File: src/rtl/mge_link_rst_pkg.sv
// Shared types and constants for the MGE link reset sequencer.
package mge_link_rst_pkg;

    localparam int RETRY_W = 8;

    typedef enum logic [2:0] {
        ST_PULSE    = 3'd0,
        ST_WAIT_RDY = 3'd1,
        ST_SETTLE   = 3'd2,
        ST_RUN      = 3'd3,
        ST_FAIL     = 3'd4
    } seq_state_e;

    function automatic logic [RETRY_W-1:0] sat_inc(input logic [RETRY_W-1:0] v);
        return (v == {RETRY_W{1'b1}}) ? v : v + RETRY_W'(1);
    endfunction

endpackage

File: src/rtl/mge_link_rst_timer.sv
// Clear/enable up-counter that stops at CYC-1 and flags the terminal count.
module mge_link_rst_timer #(
    parameter int unsigned CYC = 4
) (
    input  logic i_clock,
    input  logic i_reset,
    input  logic i_clr,
    input  logic i_en,
    output logic o_tc
);

    localparam int unsigned W  = (CYC > 1) ? $clog2(CYC) : 1;
    localparam logic [W-1:0] TC = W'(CYC - 1);

    logic [W-1:0] r_cnt;

    always_ff @(posedge i_clock) begin
        if (i_reset || i_clr) begin
            r_cnt <= '0;
        end else if (i_en && !o_tc) begin
            r_cnt <= r_cnt + W'(1);
        end
    end

    assign o_tc = (r_cnt == TC);

endmodule

File: src/rtl/mge_link_reset_sequencer.sv
// Transceiver channel reset / MAC reset release sequencer with timeout and retry.
// Define MGE_LINK_LOCK_MONITOR_EN to restart the link on sustained CDR lock loss in RUN.
//
// state    | meaning
// PULSE    | xcvr_rst_req asserted for RST_PULSE_CYC non-busy cycles
// WAIT_RDY | waiting for tx_ready & rx_ready, timeout running
// SETTLE   | both readies must hold for SETTLE_CYC cycles
// RUN      | MAC resets released, link_up
// FAIL     | retries exhausted, parked until reconfig_req or reset
module mge_link_reset_sequencer
    import mge_link_rst_pkg::*;
#(
    parameter int unsigned RST_PULSE_CYC     = 32,
    parameter int unsigned READY_TIMEOUT_CYC = 1000000,
    parameter int unsigned SETTLE_CYC        = 16,
    parameter int unsigned LOCK_DEBOUNCE_CYC = 64,
    parameter int unsigned MAX_RETRY         = 0
) (
    input  logic               i_clock,
    input  logic               i_reset,
    input  logic               i_reconfig_req,
    input  logic               i_reconfig_busy,
    input  logic               i_tx_ready,
    input  logic               i_rx_ready,
    input  logic               i_rx_is_lockedtodata,
    output logic               o_xcvr_rst_req,
    output logic               o_mac_tx_reset,
    output logic               o_mac_rx_reset,
    output logic               o_link_up,
    output logic               o_timeout_err,
    output logic [RETRY_W-1:0] o_retry_cnt,
    output logic [2:0]         o_seq_state
);

    seq_state_e         r_state;
    seq_state_e         w_state_next;
    logic               r_xcvr_rst_req;
    logic               r_mac_reset;
    logic               r_link_up;
    logic               r_timeout_err;
    logic [RETRY_W-1:0] r_retry_cnt;
    logic [RETRY_W-1:0] w_retry_inc;
    logic               w_xcvr_rst_req;
    logic               w_mac_reset;
    logic               w_link_up;
    logic               w_both_ready;
    logic               w_pulse_tc;
    logic               w_to_tc;
    logic               w_settle_tc;
    logic               w_timeout;
    logic               w_lock_loss;
    logic               w_retry_exhausted;

    assign w_both_ready = i_tx_ready & i_rx_ready;
    assign w_retry_inc  = sat_inc(r_retry_cnt);
    assign w_retry_exhausted = (MAX_RETRY != 0) && (32'(w_retry_inc) >= MAX_RETRY);

    mge_link_rst_timer #(.CYC(RST_PULSE_CYC)) u_pulse_tmr (
        .i_clock (i_clock),
        .i_reset (i_reset),
        .i_clr   ((r_state != ST_PULSE) || i_reconfig_req),
        .i_en    ((r_state == ST_PULSE) && !i_reconfig_busy),
        .o_tc    (w_pulse_tc)
    );

    mge_link_rst_timer #(.CYC(READY_TIMEOUT_CYC)) u_timeout_tmr (
        .i_clock (i_clock),
        .i_reset (i_reset),
        .i_clr   ((r_state != ST_WAIT_RDY) || i_reconfig_req),
        .i_en    (r_state == ST_WAIT_RDY),
        .o_tc    (w_to_tc)
    );

    mge_link_rst_timer #(.CYC(SETTLE_CYC)) u_settle_tmr (
        .i_clock (i_clock),
        .i_reset (i_reset),
        .i_clr   ((r_state != ST_SETTLE) || i_reconfig_req),
        .i_en    (r_state == ST_SETTLE),
        .o_tc    (w_settle_tc)
    );

`ifdef MGE_LINK_LOCK_MONITOR_EN
    logic w_dbn_tc;

    mge_link_rst_timer #(.CYC(LOCK_DEBOUNCE_CYC)) u_lock_dbn_tmr (
        .i_clock (i_clock),
        .i_reset (i_reset),
        .i_clr   ((r_state != ST_RUN) || i_rx_is_lockedtodata || i_reconfig_req),
        .i_en    ((r_state == ST_RUN) && !i_rx_is_lockedtodata),
        .o_tc    (w_dbn_tc)
    );

    assign w_lock_loss = (r_state == ST_RUN) && !i_rx_is_lockedtodata && w_dbn_tc
                         && !i_reconfig_req;
`else
    logic [1:0] w_unused_lock;
    assign w_unused_lock = {i_rx_is_lockedtodata, (LOCK_DEBOUNCE_CYC == 0)};
    assign w_lock_loss   = 1'b0;
`endif

    // A ready pair arriving in the timeout cycle wins over the timeout.
    assign w_timeout = (r_state == ST_WAIT_RDY) && w_to_tc && !w_both_ready && !i_reconfig_req;

    always_ff @(posedge i_clock) begin
        if (i_reset) begin
            r_state        <= ST_PULSE;
            r_xcvr_rst_req <= 1'b1;
            r_mac_reset    <= 1'b1;
            r_link_up      <= 1'b0;
        end else begin
            r_state        <= w_state_next;
            r_xcvr_rst_req <= w_xcvr_rst_req;
            r_mac_reset    <= w_mac_reset;
            r_link_up      <= w_link_up;
        end
    end

    always_comb begin
        w_state_next = r_state;
        if (i_reconfig_req) begin
            w_state_next = ST_PULSE;
        end else if (w_lock_loss) begin
            w_state_next = ST_PULSE;
        end else begin
            case (r_state)
                ST_PULSE: begin
                    if (w_pulse_tc && !i_reconfig_busy) w_state_next = ST_WAIT_RDY;
                end
                ST_WAIT_RDY: begin
                    if (w_both_ready)   w_state_next = ST_SETTLE;
                    else if (w_timeout) w_state_next = w_retry_exhausted ? ST_FAIL : ST_PULSE;
                end
                ST_SETTLE: begin
                    if (!w_both_ready)    w_state_next = ST_WAIT_RDY;
                    else if (w_settle_tc) w_state_next = ST_RUN;
                end
                ST_RUN: begin
                    if (!w_both_ready) w_state_next = ST_WAIT_RDY;
                end
                ST_FAIL: w_state_next = ST_FAIL;
                default: w_state_next = ST_PULSE;
            endcase
        end
    end

    // Outputs are decoded from the next state and registered with it.
    always_comb begin
        w_xcvr_rst_req = 1'b1;
        w_mac_reset    = 1'b1;
        w_link_up      = 1'b0;
        case (w_state_next)
            ST_WAIT_RDY, ST_SETTLE: begin
                w_xcvr_rst_req = 1'b0;
            end
            ST_RUN: begin
                w_xcvr_rst_req = 1'b0;
                w_mac_reset    = 1'b0;
                w_link_up      = 1'b1;
            end
            default: ;
        endcase
    end

    always_ff @(posedge i_clock) begin
        if (i_reset || i_reconfig_req) begin
            r_timeout_err <= 1'b0;
            r_retry_cnt   <= '0;
        end else begin
            if (w_timeout) r_timeout_err <= 1'b1;
            if (w_timeout || w_lock_loss) r_retry_cnt <= w_retry_inc;
        end
    end

    assign o_xcvr_rst_req = r_xcvr_rst_req;
    assign o_mac_tx_reset = r_mac_reset;
    assign o_mac_rx_reset = r_mac_reset;
    assign o_link_up      = r_link_up;
    assign o_timeout_err  = r_timeout_err;
    assign o_retry_cnt    = r_retry_cnt;
    assign o_seq_state    = r_state;

endmodule
File: config.mk
export PLATFORM = asap7
export DESIGN_NAME = mge_link_reset_sequencer
export DESIGN_NICKNAME = d
export VERILOG_FILES = /design/src/rtl/mge_link_rst_pkg.sv /design/src/rtl/mge_link_rst_timer.sv /design/src/rtl/mge_link_reset_sequencer.sv
export SDC_FILE = /design/constraint.sdc
export NUM_CORES = 1
export LEC_CHECK = 0
export BUFFER_PORTS_ARGS = -buffer_cell BUFx2_ASAP7_75t_R
export CORE_MARGIN = 0.75
export CORE_UTILIZATION = 45
export CORNER = BC
export CTS_CLUSTER_SIZE = 40
export DETAILED_ROUTE_END_ITERATION = 6
export PLACE_DENSITY = 0.66
export SETUP_SLACK_MARGIN = 50.0
export SYNTH_ARGS = -nofsm -noshare
export SYNTH_HDL_FRONTEND = slang
export SYNTH_HIERARCHICAL = 1
export SYNTH_MINIMUM_KEEP_SIZE = 0
export SYNTH_SLANG_ARGS = --single-unit
File: constraint.sdc
# times in ps, capacitances in fF
create_clock -name i_clock -period 605 [get_ports i_clock]
set_clock_uncertainty 20 [all_clocks]
set_input_delay 60.5 -clock i_clock [delete_from_list [all_inputs] [get_ports i_clock]]
set_output_delay 60.5 -clock i_clock [all_outputs]
set_load 2 [all_outputs]
==> results of run 1 <==
==> worst reg2reg max path, stage delays in order, from the launching register on <==
cell      delay, ps
DFFHQNx1         50
INVx1            15
AND4x1           23
AND4x1           49
AND2x2           28
INVx1             9
OR5x1            49
OR5x1            38
OA211x2          26
==> worst paths after layout <==
| check | start | to | slack [ps] | depth (start not counted) |
|---|---|---|---|---|
| worst max-delay path | u_timeout_tmr/r_cnt[14] | o_retry_cnt[6] | 298 | 8 |
| worst min-delay path | i_reconfig_req | o_retry_cnt[7] | 13 | 2 |
| worst max register to register | u_timeout_tmr/r_cnt[14] | o_retry_cnt[6] | 298 | 8 |
| worst min register to register | u_pulse_tmr/r_cnt[3] | u_pulse_tmr/r_cnt[3] | 24 | 1 |
==> sequential cells by signal (all words and copies together) (netlist names) <==
register and count:
o_link_up 1, o_mac_rx_reset 1, o_retry_cnt 8, o_seq_state 3, o_timeout_err 1, o_xcvr_rst_req 1, u_pulse_tmr/r_cnt 5, u_settle_tmr/r_cnt 4
u_timeout_tmr/r_cnt 20
==> per-layer routing <==
layer  global-route usage [%]  vias to the layer above  part of all wire, %
M7                          0                        -                    0
M3                       12.8                       70                   49
M2                       14.6                     1212                   43
M5                       2.06                        0                  2.6
M6                          0                        0                    0
M1                          -                      920                    -
M4                       2.22                       16                  5.2
==> area by class of cell <==
class                      instances  area [um^2]
clock buffer                       7        0.598
clock inverter                     1       0.0729
fill                             391         35.7
inverter                          34         1.50
multi-input combinational        164         17.0
sequential                        44         12.8
tap                               62         1.81
timing repair buffer              21         1.53
==> placed cells by master, fill, tap and decap left out, drive strengths merged <==
master	count
OR4	9
AOI21	1
OR5	10
OA21	6
XNOR2	2
AND2	15
AO32	1
NAND3	1
NOR2	9
BUF	28
AOI211	3
XOR2	7
INV	35
OAI21	12
OR2	7
AND5	5
NAND2	11
AND3	18
AND4	8
OR3	23
OA211	8
DFFHQN	44
AO21	8
==> synth_stat cells, drive strengths merged (2+ instances only) <==
cell	n	area share, %
AND2	15	4.1
AND3	18	4.9
AND4	8	2.7
AND5	5	1.8
AO21	8	2.2
AOI211	3	1.6
BUF	12	3.4
DFFHQN	44	40
INV	34	4.6
NAND2	11	3.2
NOR2	9	2.4
OA21	6	1.9
OA211	8	2.9
OAI21	12	4.3
OR2	7	1.9
OR3	23	6.3
OR4	9	3.0
OR5	10	3.6
XNOR2	2	0.99
XOR2	7	3.5
==> through the flow <==
stage | instances | hold WS (ps) | cell area [um^2] | worst slack (ps)
after floorplan | 254 | 21.0 | 32.4 | 316
after global placement | 325 | 22.8 | 34.6 | 297
after detailed placement | 325 | 23.6 | 34.6 | 296
after CTS | 333 | 11.4 | 35.3 | 299
after global routing | 333 | 12.1 | 35.3 | 286
final | 333 | 12.5 | 35.3 | 298
==> cell families after synthesis <==
group,after synthesis
flip-flops,44
AO/OA/AOI/OAI,39
AND/OR/NAND/NOR,116
XOR/XNOR,9
buffers and inverters,46
==> power by group through the flow <==
| stage | clock network (mW) | registers [mW] | logic, mW |
|---|---|---|---|
| after CTS | 0.0578 | 0.109 | 0.00466 |
| after detailed placement | 0 | 0.114 | 0.00465 |
| after global routing | 0.0607 | 0.109 | 0.00492 |
| after global placement | 0 | 0.114 | 0.00466 |
| after floorplan | 0 | 0.114 | 0.00343 |
| final | 0.0569 | 0.109 | 0.00466 |
==> flow_summary.toml, run 1 <==
[status]
outcome = "finished, final reports clean"

[worst_setup_path]
required_ps = 626
endpoint_kind = "register"
max_stage_delay_ps = 50
arrival_ps = 328
worst-setup-path-type = "register to register"
worstPathCellList = "INVx1 -> AND4x1 -> AND4x1 -> AND2x2 -> INVx1 -> OR5x1 -> OR5x1 -> OA211x2"
cpMaxStageDelayCell = "DFFHQNx1"
worstPathMaxFanout = 13
crit_buf_inv = 2
cp_top_family = "simple AND/OR/NAND/NOR gates"
startpoint_type = "register"

[cts]
htreeDepth = 2
cts_resized = 0
worstSkewPairLatency_ps = 41
cts_sinks = 44
clock_path_buffers = 2
hold_buffers = 0
postCtsSetupBuffers = 0
cts.clk_slew.worst_paths_ps = 30
cts_tree = "done"
cts_made_buffers = 5
cts_root_buffer = "BUFx2"

[drt]
dr_wl_m4_um = 26
finalWirelength_um = 501
wl_m3_um = 243
dr.pass1.iters = 3
vias_per_cell = 6.66
vias = 2218
first_iter_violations = 63
wl_m2_um = 216
final_antenna_net_count = 0
wire_per_inst_um = 1.50
route.detailed.drc = 0

[timing]
worst_pin_slew_ps = 92.0
period_needed_ps = 307
fmax_mhz = 3250
final-setup-viol-count = 0
drv_slew = 0
final.setup.tns_ps = 0
rsz0062_at_grt = "false"
final_hold_viol_count = 0
relSlewSlack_pct = 71.3
period_share_pct = 50.8

[pwr]
p_per_area_nw_per_um2 = 4840
p_int_uw = 131
p_clk_share_pct = 33.3
power.total_uw = 171
netSwitchingFraction_pct = 23.4
ir_worst_vdd_v = 0.00112
comb_power_share_pct = 2.7
p_sw_uw = 40.0
p_leak_nw = 21.6
seq_power_share_pct = 64.0

[logic_synthesis]
synth-compound-area-share_pct = 13.6
synth-main-ff-cell = "DFFHQNx1"
syn_nets = 261
yosys_warnings = 35
synth_area_um2 = 32.4
synthSimpleGateAreaFrac_pct = 34.3
syn-instance-count = 254
yosysSeqAreaShare_pct = 39.6
ys_ff_latch = 44
ys_async_sr_fraction_pct = 0
syn_avg_cell_area_um2 = 0.128
synth_xor_xnor_area_share_pct = 4.46
synth.distinct_cells = 30
synthAdderAreaFrac_pct = 0
synth_comb_area_leader = "simple AND/OR/NAND/NOR gates"

[grt]
grt_max_degree = 21
grt_pass1_wl_um = 838
track_usage_pct = 6.50
grt_overflow = 0
grt_pass1_vias = 2045

[place]
detailedPlacementHpwl_um = 356
gp_congestion = 0.539
io_buffers = 21

[floorplanning]
fp.dieH_um = 9.98
io_pins = 23
core_area_um2 = 71.0
dieWidth_um = 9.98
die-area_um2 = 99.7
fp-row-count = 31
start_util_pct = 45.7

[worst_hold_path]
min-delay-path-class = "input port to register"

[final_layout]
final_core_util_pct = 49.7
drive_gt1_share_pct = 31.0
syn_to_final_growth_pct = 8.96
nets = 277
diodes = 0

[job]
drv_cap = 0
Note: power is estimated with default switching activity, not from simulation.
==> run 2, diff against run 1 <==
PLACE_DENSITY = 0.68   (was 0.66)
clock period = 268 ps   (was 605 ps; I/O delays follow)
==> run 2 against run 1 <==
Maximum frequency increased by 28%. Via count increased by 7.3%. Combinational power increased to 2.7 times the previous value. Sequential power increased by 130%. Largest power group unchanged. Global-route usage increased by 0.57 points. Clock-buffer cell count unchanged. Sequential share of layout area decreased by 3.2 points. Non-clock buffer count increased by 39. Critical path type unchanged. Routed wire length increased by 6.2%. Flip-flop and latch count unchanged. Die area unchanged. Highest routed layer unchanged.
==> flow_summary.toml, run 2 (synthesized netlist as in run 1, its figures left out) <==
[cts]
cts_sinks = 44
cts_tree = "done"
cts.clk_slew.worst_paths_ps = 29
htreeDepth = 2
cts_root_buffer = "BUFx2"
cts_made_buffers = 5
clock_path_buffers = 2
worstSkewPairLatency_ps = 40

[floorplanning]
fp-row-count = 31
dieWidth_um = 9.98
core_area_um2 = 71.0
io_pins = 23
die-area_um2 = 99.7
start_util_pct = 45.7
fp.dieH_um = 9.98

[final_layout]
fin_area_um2 = 38.7
fill_cells = 381
final_common_cell = "DFFHQNx1"
nets = 316
largest_reg_flops = 20
drive_gt1_share_pct = 40.8
final_cell_mix = "DFFHQNx1 (44), BUFx3 (33), BUFx2 (32)"
syn_to_final_growth_pct = 19.4
top_register = "u_timeout_tmr/r_cnt"
final_core_util_pct = 54.5
diodes = 0

[pwr]
p_per_area_nw_per_um2 = 9850
ir_worst_vdd_v = 0.00242
p_leak_nw = 27.0

[status]
outcome = "finished, final reports clean"

[worst_setup_path]
cpMostUsedCell = "OR4x1"
worstPathMaxFanout = 4
startpoint_type = "register"
cpMaxStageDelayCell = "DFFHQNx1"
max_stage_delay_ps = 44
required_ps = 280
endpoint_kind = "register"
arrival_ps = 253
worstPathCellList = "BUFx3 -> OR4x1 -> OR4x1 -> OR3x1 -> OR5x1 -> XOR2x2 -> AND2x2"
worst-setup-path-type = "register to register"

[timing]
worst_pin_slew_ps = 97.7
final_hold_viol_count = 0
final.setup.tns_ps = 0
relSlewSlack_pct = 69.5
fmax_mhz = 4150
period_needed_ps = 241
final-setup-viol-count = 0
drv_slew = 0
rsz0062_at_grt = "true"
worst_slack_ps = 27.1
period_share_pct = 89.9

[drt]
vias_per_cell = 6.42
dr.pass1.iters = 3
vias = 2380
route.detailed.drc = 0
wire_per_inst_um = 1.43
final_antenna_net_count = 0
finalWirelength_um = 532
first_iter_violations = 61

[worst_hold_path]
min-delay-path-class = "input port to register"

[grt]
track_usage_pct = 7.07
grt_max_degree = 21
grt_overflow = 0
grt_pass1_vias = 2240
grt_pass1_wl_um = 927

[place]
gp_congestion = 0.540
detailedPlacementHpwl_um = 379
io_buffers = 21
post-place-ws_ps = 14.2
post_dp_cell_area_um2 = 36.1

[job]
drv_cap = 0
run 2: area by class of cell:
type                       count  area [um^2]  area share (%)
sequential                    44         12.8            33.2
clock buffer                   7        0.598            1.55
timing repair buffer          60         4.86            12.6
inverter                      34         1.55            4.00
multi-input combinational    164         17.0            44.1
tap                           62         1.81            4.67
run 2: metrics by stage:
step                std cells  hold slack [ps]  power (mW)
detailed placement        341             23.1       0.267
global route              371             3.22       0.391
finish                    371             2.58       0.381
global placement          341             22.8       0.267
CTS                       366             1.12       0.383
floorplan                 254             2.61       0.264
run 2: critical path, delay by kind of cell (launching register included):
| kind | cells | cell delay, ps |
|---|---|---|
| simple gates | 5 | 128 |
| xor+xnor | 1 | 24 |
| buf+inv | 1 | 17 |
| flops | 1 | 44 |
run 2: power by group:
group	leakage, nW	total [mW]	switching [mW]	internal, mW
combinational	19.4	0.0124	0.00706	0.00535
clock	0.391	0.122	0.0785	0.0433
sequential	7.18	0.247	0.000640	0.246
total	27.0	0.381	0.0862	0.295
run 2: timing repair:
item | in CTS | in global routing
hold endpoints to repair | 8 | 0
hold buffers | 6 | 0
endpoints found under the setup margin | 22 | 22
gates resized for setup | 0 | 1
pin swaps | 13 | 14
setup buffers | 12 | 5
run 2: final timing paths:
kind / from / end / slack, ps / depth (start not counted)
worst max register to register: u_timeout_tmr/r_cnt[11] / u_timeout_tmr/r_cnt[18] / 27 / 7
worst min register to register: u_pulse_tmr/r_cnt[3] / u_pulse_tmr/r_cnt[3] / 24 / 1
worst min-delay path: i_reconfig_req / o_retry_cnt[7] / 3 / 4
worst max-delay path: u_timeout_tmr/r_cnt[11] / u_timeout_tmr/r_cnt[18] / 27 / 7
run 2: layer usage:
metal / share of wire, % / up-vias / wire length, um / global-route usage, %
M7: 0 / - / 0 / 0
M4: 5.6 / 19 / 30 / 1.81
M1: - / 997 / - / -
M2: 41 / 1277 / 216 / 15.5
M6: 0 / 0 / 0 / 0
M5: 2.8 / 0 / 15 / 2.15
M3: 51 / 87 / 270 / 14.8
==> run 3, diff against run 2 <==
RECOVER_POWER = 100   (was not set)
==> run 3 against run 2 <==
First-iteration DRC count fell by 4.9%. Utilization fell by 0.29 points. Combinational power barely moved. Global-route usage did not move. Die area did not move. Critical path depth rose by 1. Largest cell class unchanged. Highest routed layer unchanged.
==> flow_summary.toml, run 3 (synthesized netlist as in run 1, its figures left out) <==
[drt]
wl_m3_um = 272
wl_m2_um = 214
first_iter_violations = 58
routed.top_layer = "M5"
dr_wl_m4_um = 31
final_antenna_net_count = 0
route.detailed.drc = 0
vias = 2386
finalWirelength_um = 534
vias_per_cell = 6.43
dr.pass1.iters = 3
wire_per_inst_um = 1.44

[worst_setup_path]
startpoint_type = "register"
cpMaxStageDelayCell = "DFFHQNx1"
arrival_ps = 257
max_stage_delay_ps = 41
required_ps = 280
worstPathMaxFanout = 10
worst-setup-path-type = "register to register"
crit_buf_inv = 3
cp_top_family = "simple AND/OR/NAND/NOR gates"
endpoint_kind = "register"
worstPathCellList = "INVx1 -> AND3x1 -> INVx1 -> OR3x1 -> BUFx2 -> OR3x1 -> XOR2x2 -> AND2x2"

[cts]
worstSkewPairLatency_ps = 40
cts.clk_slew.worst_paths_ps = 29
htreeDepth = 2
cts_root_buffer = "BUFx2"
cts_tree = "done"
cts_made_buffers = 5
clock_path_buffers = 2
cts_sinks = 44

[pwr]
p_per_area_nw_per_um2 = 9900
p_int_uw = 295
p_sw_uw = 86.3
power.total_uw = 381
ir_worst_vdd_v = 0.00242
seq_power_share_pct = 64.8
p_clk_share_pct = 32.0
p_leak_nw = 26.4
comb_power_share_pct = 3.2
netSwitchingFraction_pct = 22.7

[timing]
final.setup.tns_ps = 0
holdWs_ps = 2.70
fmax_mhz = 4080
relSlewSlack_pct = 69.5
drv_slew = 0
period_needed_ps = 245
worst_slack_ps = 22.9
worst_pin_slew_ps = 97.7
rsz0062_at_grt = "true"
period_share_pct = 91.4
final-setup-viol-count = 0
final_hold_viol_count = 0

[job]
drv_cap = 0

[final_layout]
final_cell_mix = "DFFHQNx1 (44), BUFx2 (40), INVx1 (34)"
top_register = "u_timeout_tmr/r_cnt"
largest_reg_flops = 20
final_common_cell = "DFFHQNx1"
diodes = 0
drive_gt1_share_pct = 39.2
nets = 316
syn_to_final_growth_pct = 18.8
fin_cells = 371

[status]
outcome = "finished, final reports clean"

[floorplanning]
start_util_pct = 45.7
fp.dieH_um = 9.98
die-area_um2 = 99.7
io_pins = 23
fp-row-count = 31
dieWidth_um = 9.98
core_area_um2 = 71.0

[place]
detailedPlacementHpwl_um = 379
gp_congestion = 0.540
placed_cells = 341
post-place-ws_ps = 14.2
io_buffers = 21

[grt]
grt_max_degree = 21
grt_pass1_wl_um = 927
grt_pass1_vias = 2240
track_usage_pct = 7.07
grt_overflow = 0

[worst_hold_path]
min-delay-path-class = "input port to register"
## run 3: cell count changes in the layout (fill, tap and decap cells not counted)
| cell | previous run | this run |
|---|---|---|
| AND4x1 | 5 | 6 |
| INVx1 | 31 | 34 |
| AO21x2 | 2 | 1 |
| INVx2 | 2 | 0 |
| BUFx3 | 33 | 25 |
| AND4x2 | 3 | 2 |
| INVx3 | 1 | 0 |
| BUFx2 | 32 | 40 |
| AO21x1 | 6 | 7 |
## run 3: layer usage
layer | GRT usage [%] | vias to the layer above
M3 | 14.8 | 89
M4 | 1.81 | 19
M6 | 0 | 0
M1 | - | 997
M2 | 15.5 | 1281
M7 | 0 | -
M5 | 2.15 | 0
## run 3: what timing repair did
item | in CTS | in global routing
setup buffers | 12 | 5
hold buffers | 6 | 0
endpoints found under the setup margin | 22 | 22
hold endpoints to repair | 8 | 0
gates resized for setup | 0 | 1
pin swaps | 13 | 14
## run 3: through the flow
stage | utilization (%) | area (um^2)
floorplan | - | 32.5
global placement | 50.9 | 36.1
detailed placement | 50.9 | 36.1
CTS | 53.9 | 38.2
global route | 54.2 | 38.5
finish | 54.2 | 38.5
## run 3: layout make-up
type	count	area, um^2
inverters	34	1.49
clock buffers	7	0.598
fillers	381	32.5
multi-input cells	164	17.0
repair buffers	60	4.74
flip-flops and latches	44	12.8
well taps	62	1.81
## run 3: worst reg2reg max path, delay by kind of cell (launching register included)
family / cells / stage delay [ps]
xor gates and xnor gates: 1 / 28
and+or+nand+nor: 4 / 92
buffers and inverters: 3 / 57
DFF: 1 / 41
## run 3: power groups by stage
stage	Sequential, mW	Clock (mW)	Combinational (mW)
6_report	0.247	0.122	0.0124
5_1_grt	0.247	0.131	0.0131
4_1_cts	0.247	0.124	0.0124
3_5_place_dp	0.257	0	0.0105
3_3_place_gp	0.257	0	0.0105
2_1_floorplan	0.257	0	0.00770
## run 3: path summary, 6_finish.rpt
path              cells after the start                 start  slack (ps)                 endpoint
hold reg to reg                       1  u_pulse_tmr/r_cnt[3]          24     u_pulse_tmr/r_cnt[3]
hold / removal                        4        i_reconfig_req           3           o_retry_cnt[7]
setup / recovery                      8        o_seq_state[0]          23  u_timeout_tmr/r_cnt[11]
setup reg to reg                      8        o_seq_state[0]          23  u_timeout_tmr/r_cnt[11]
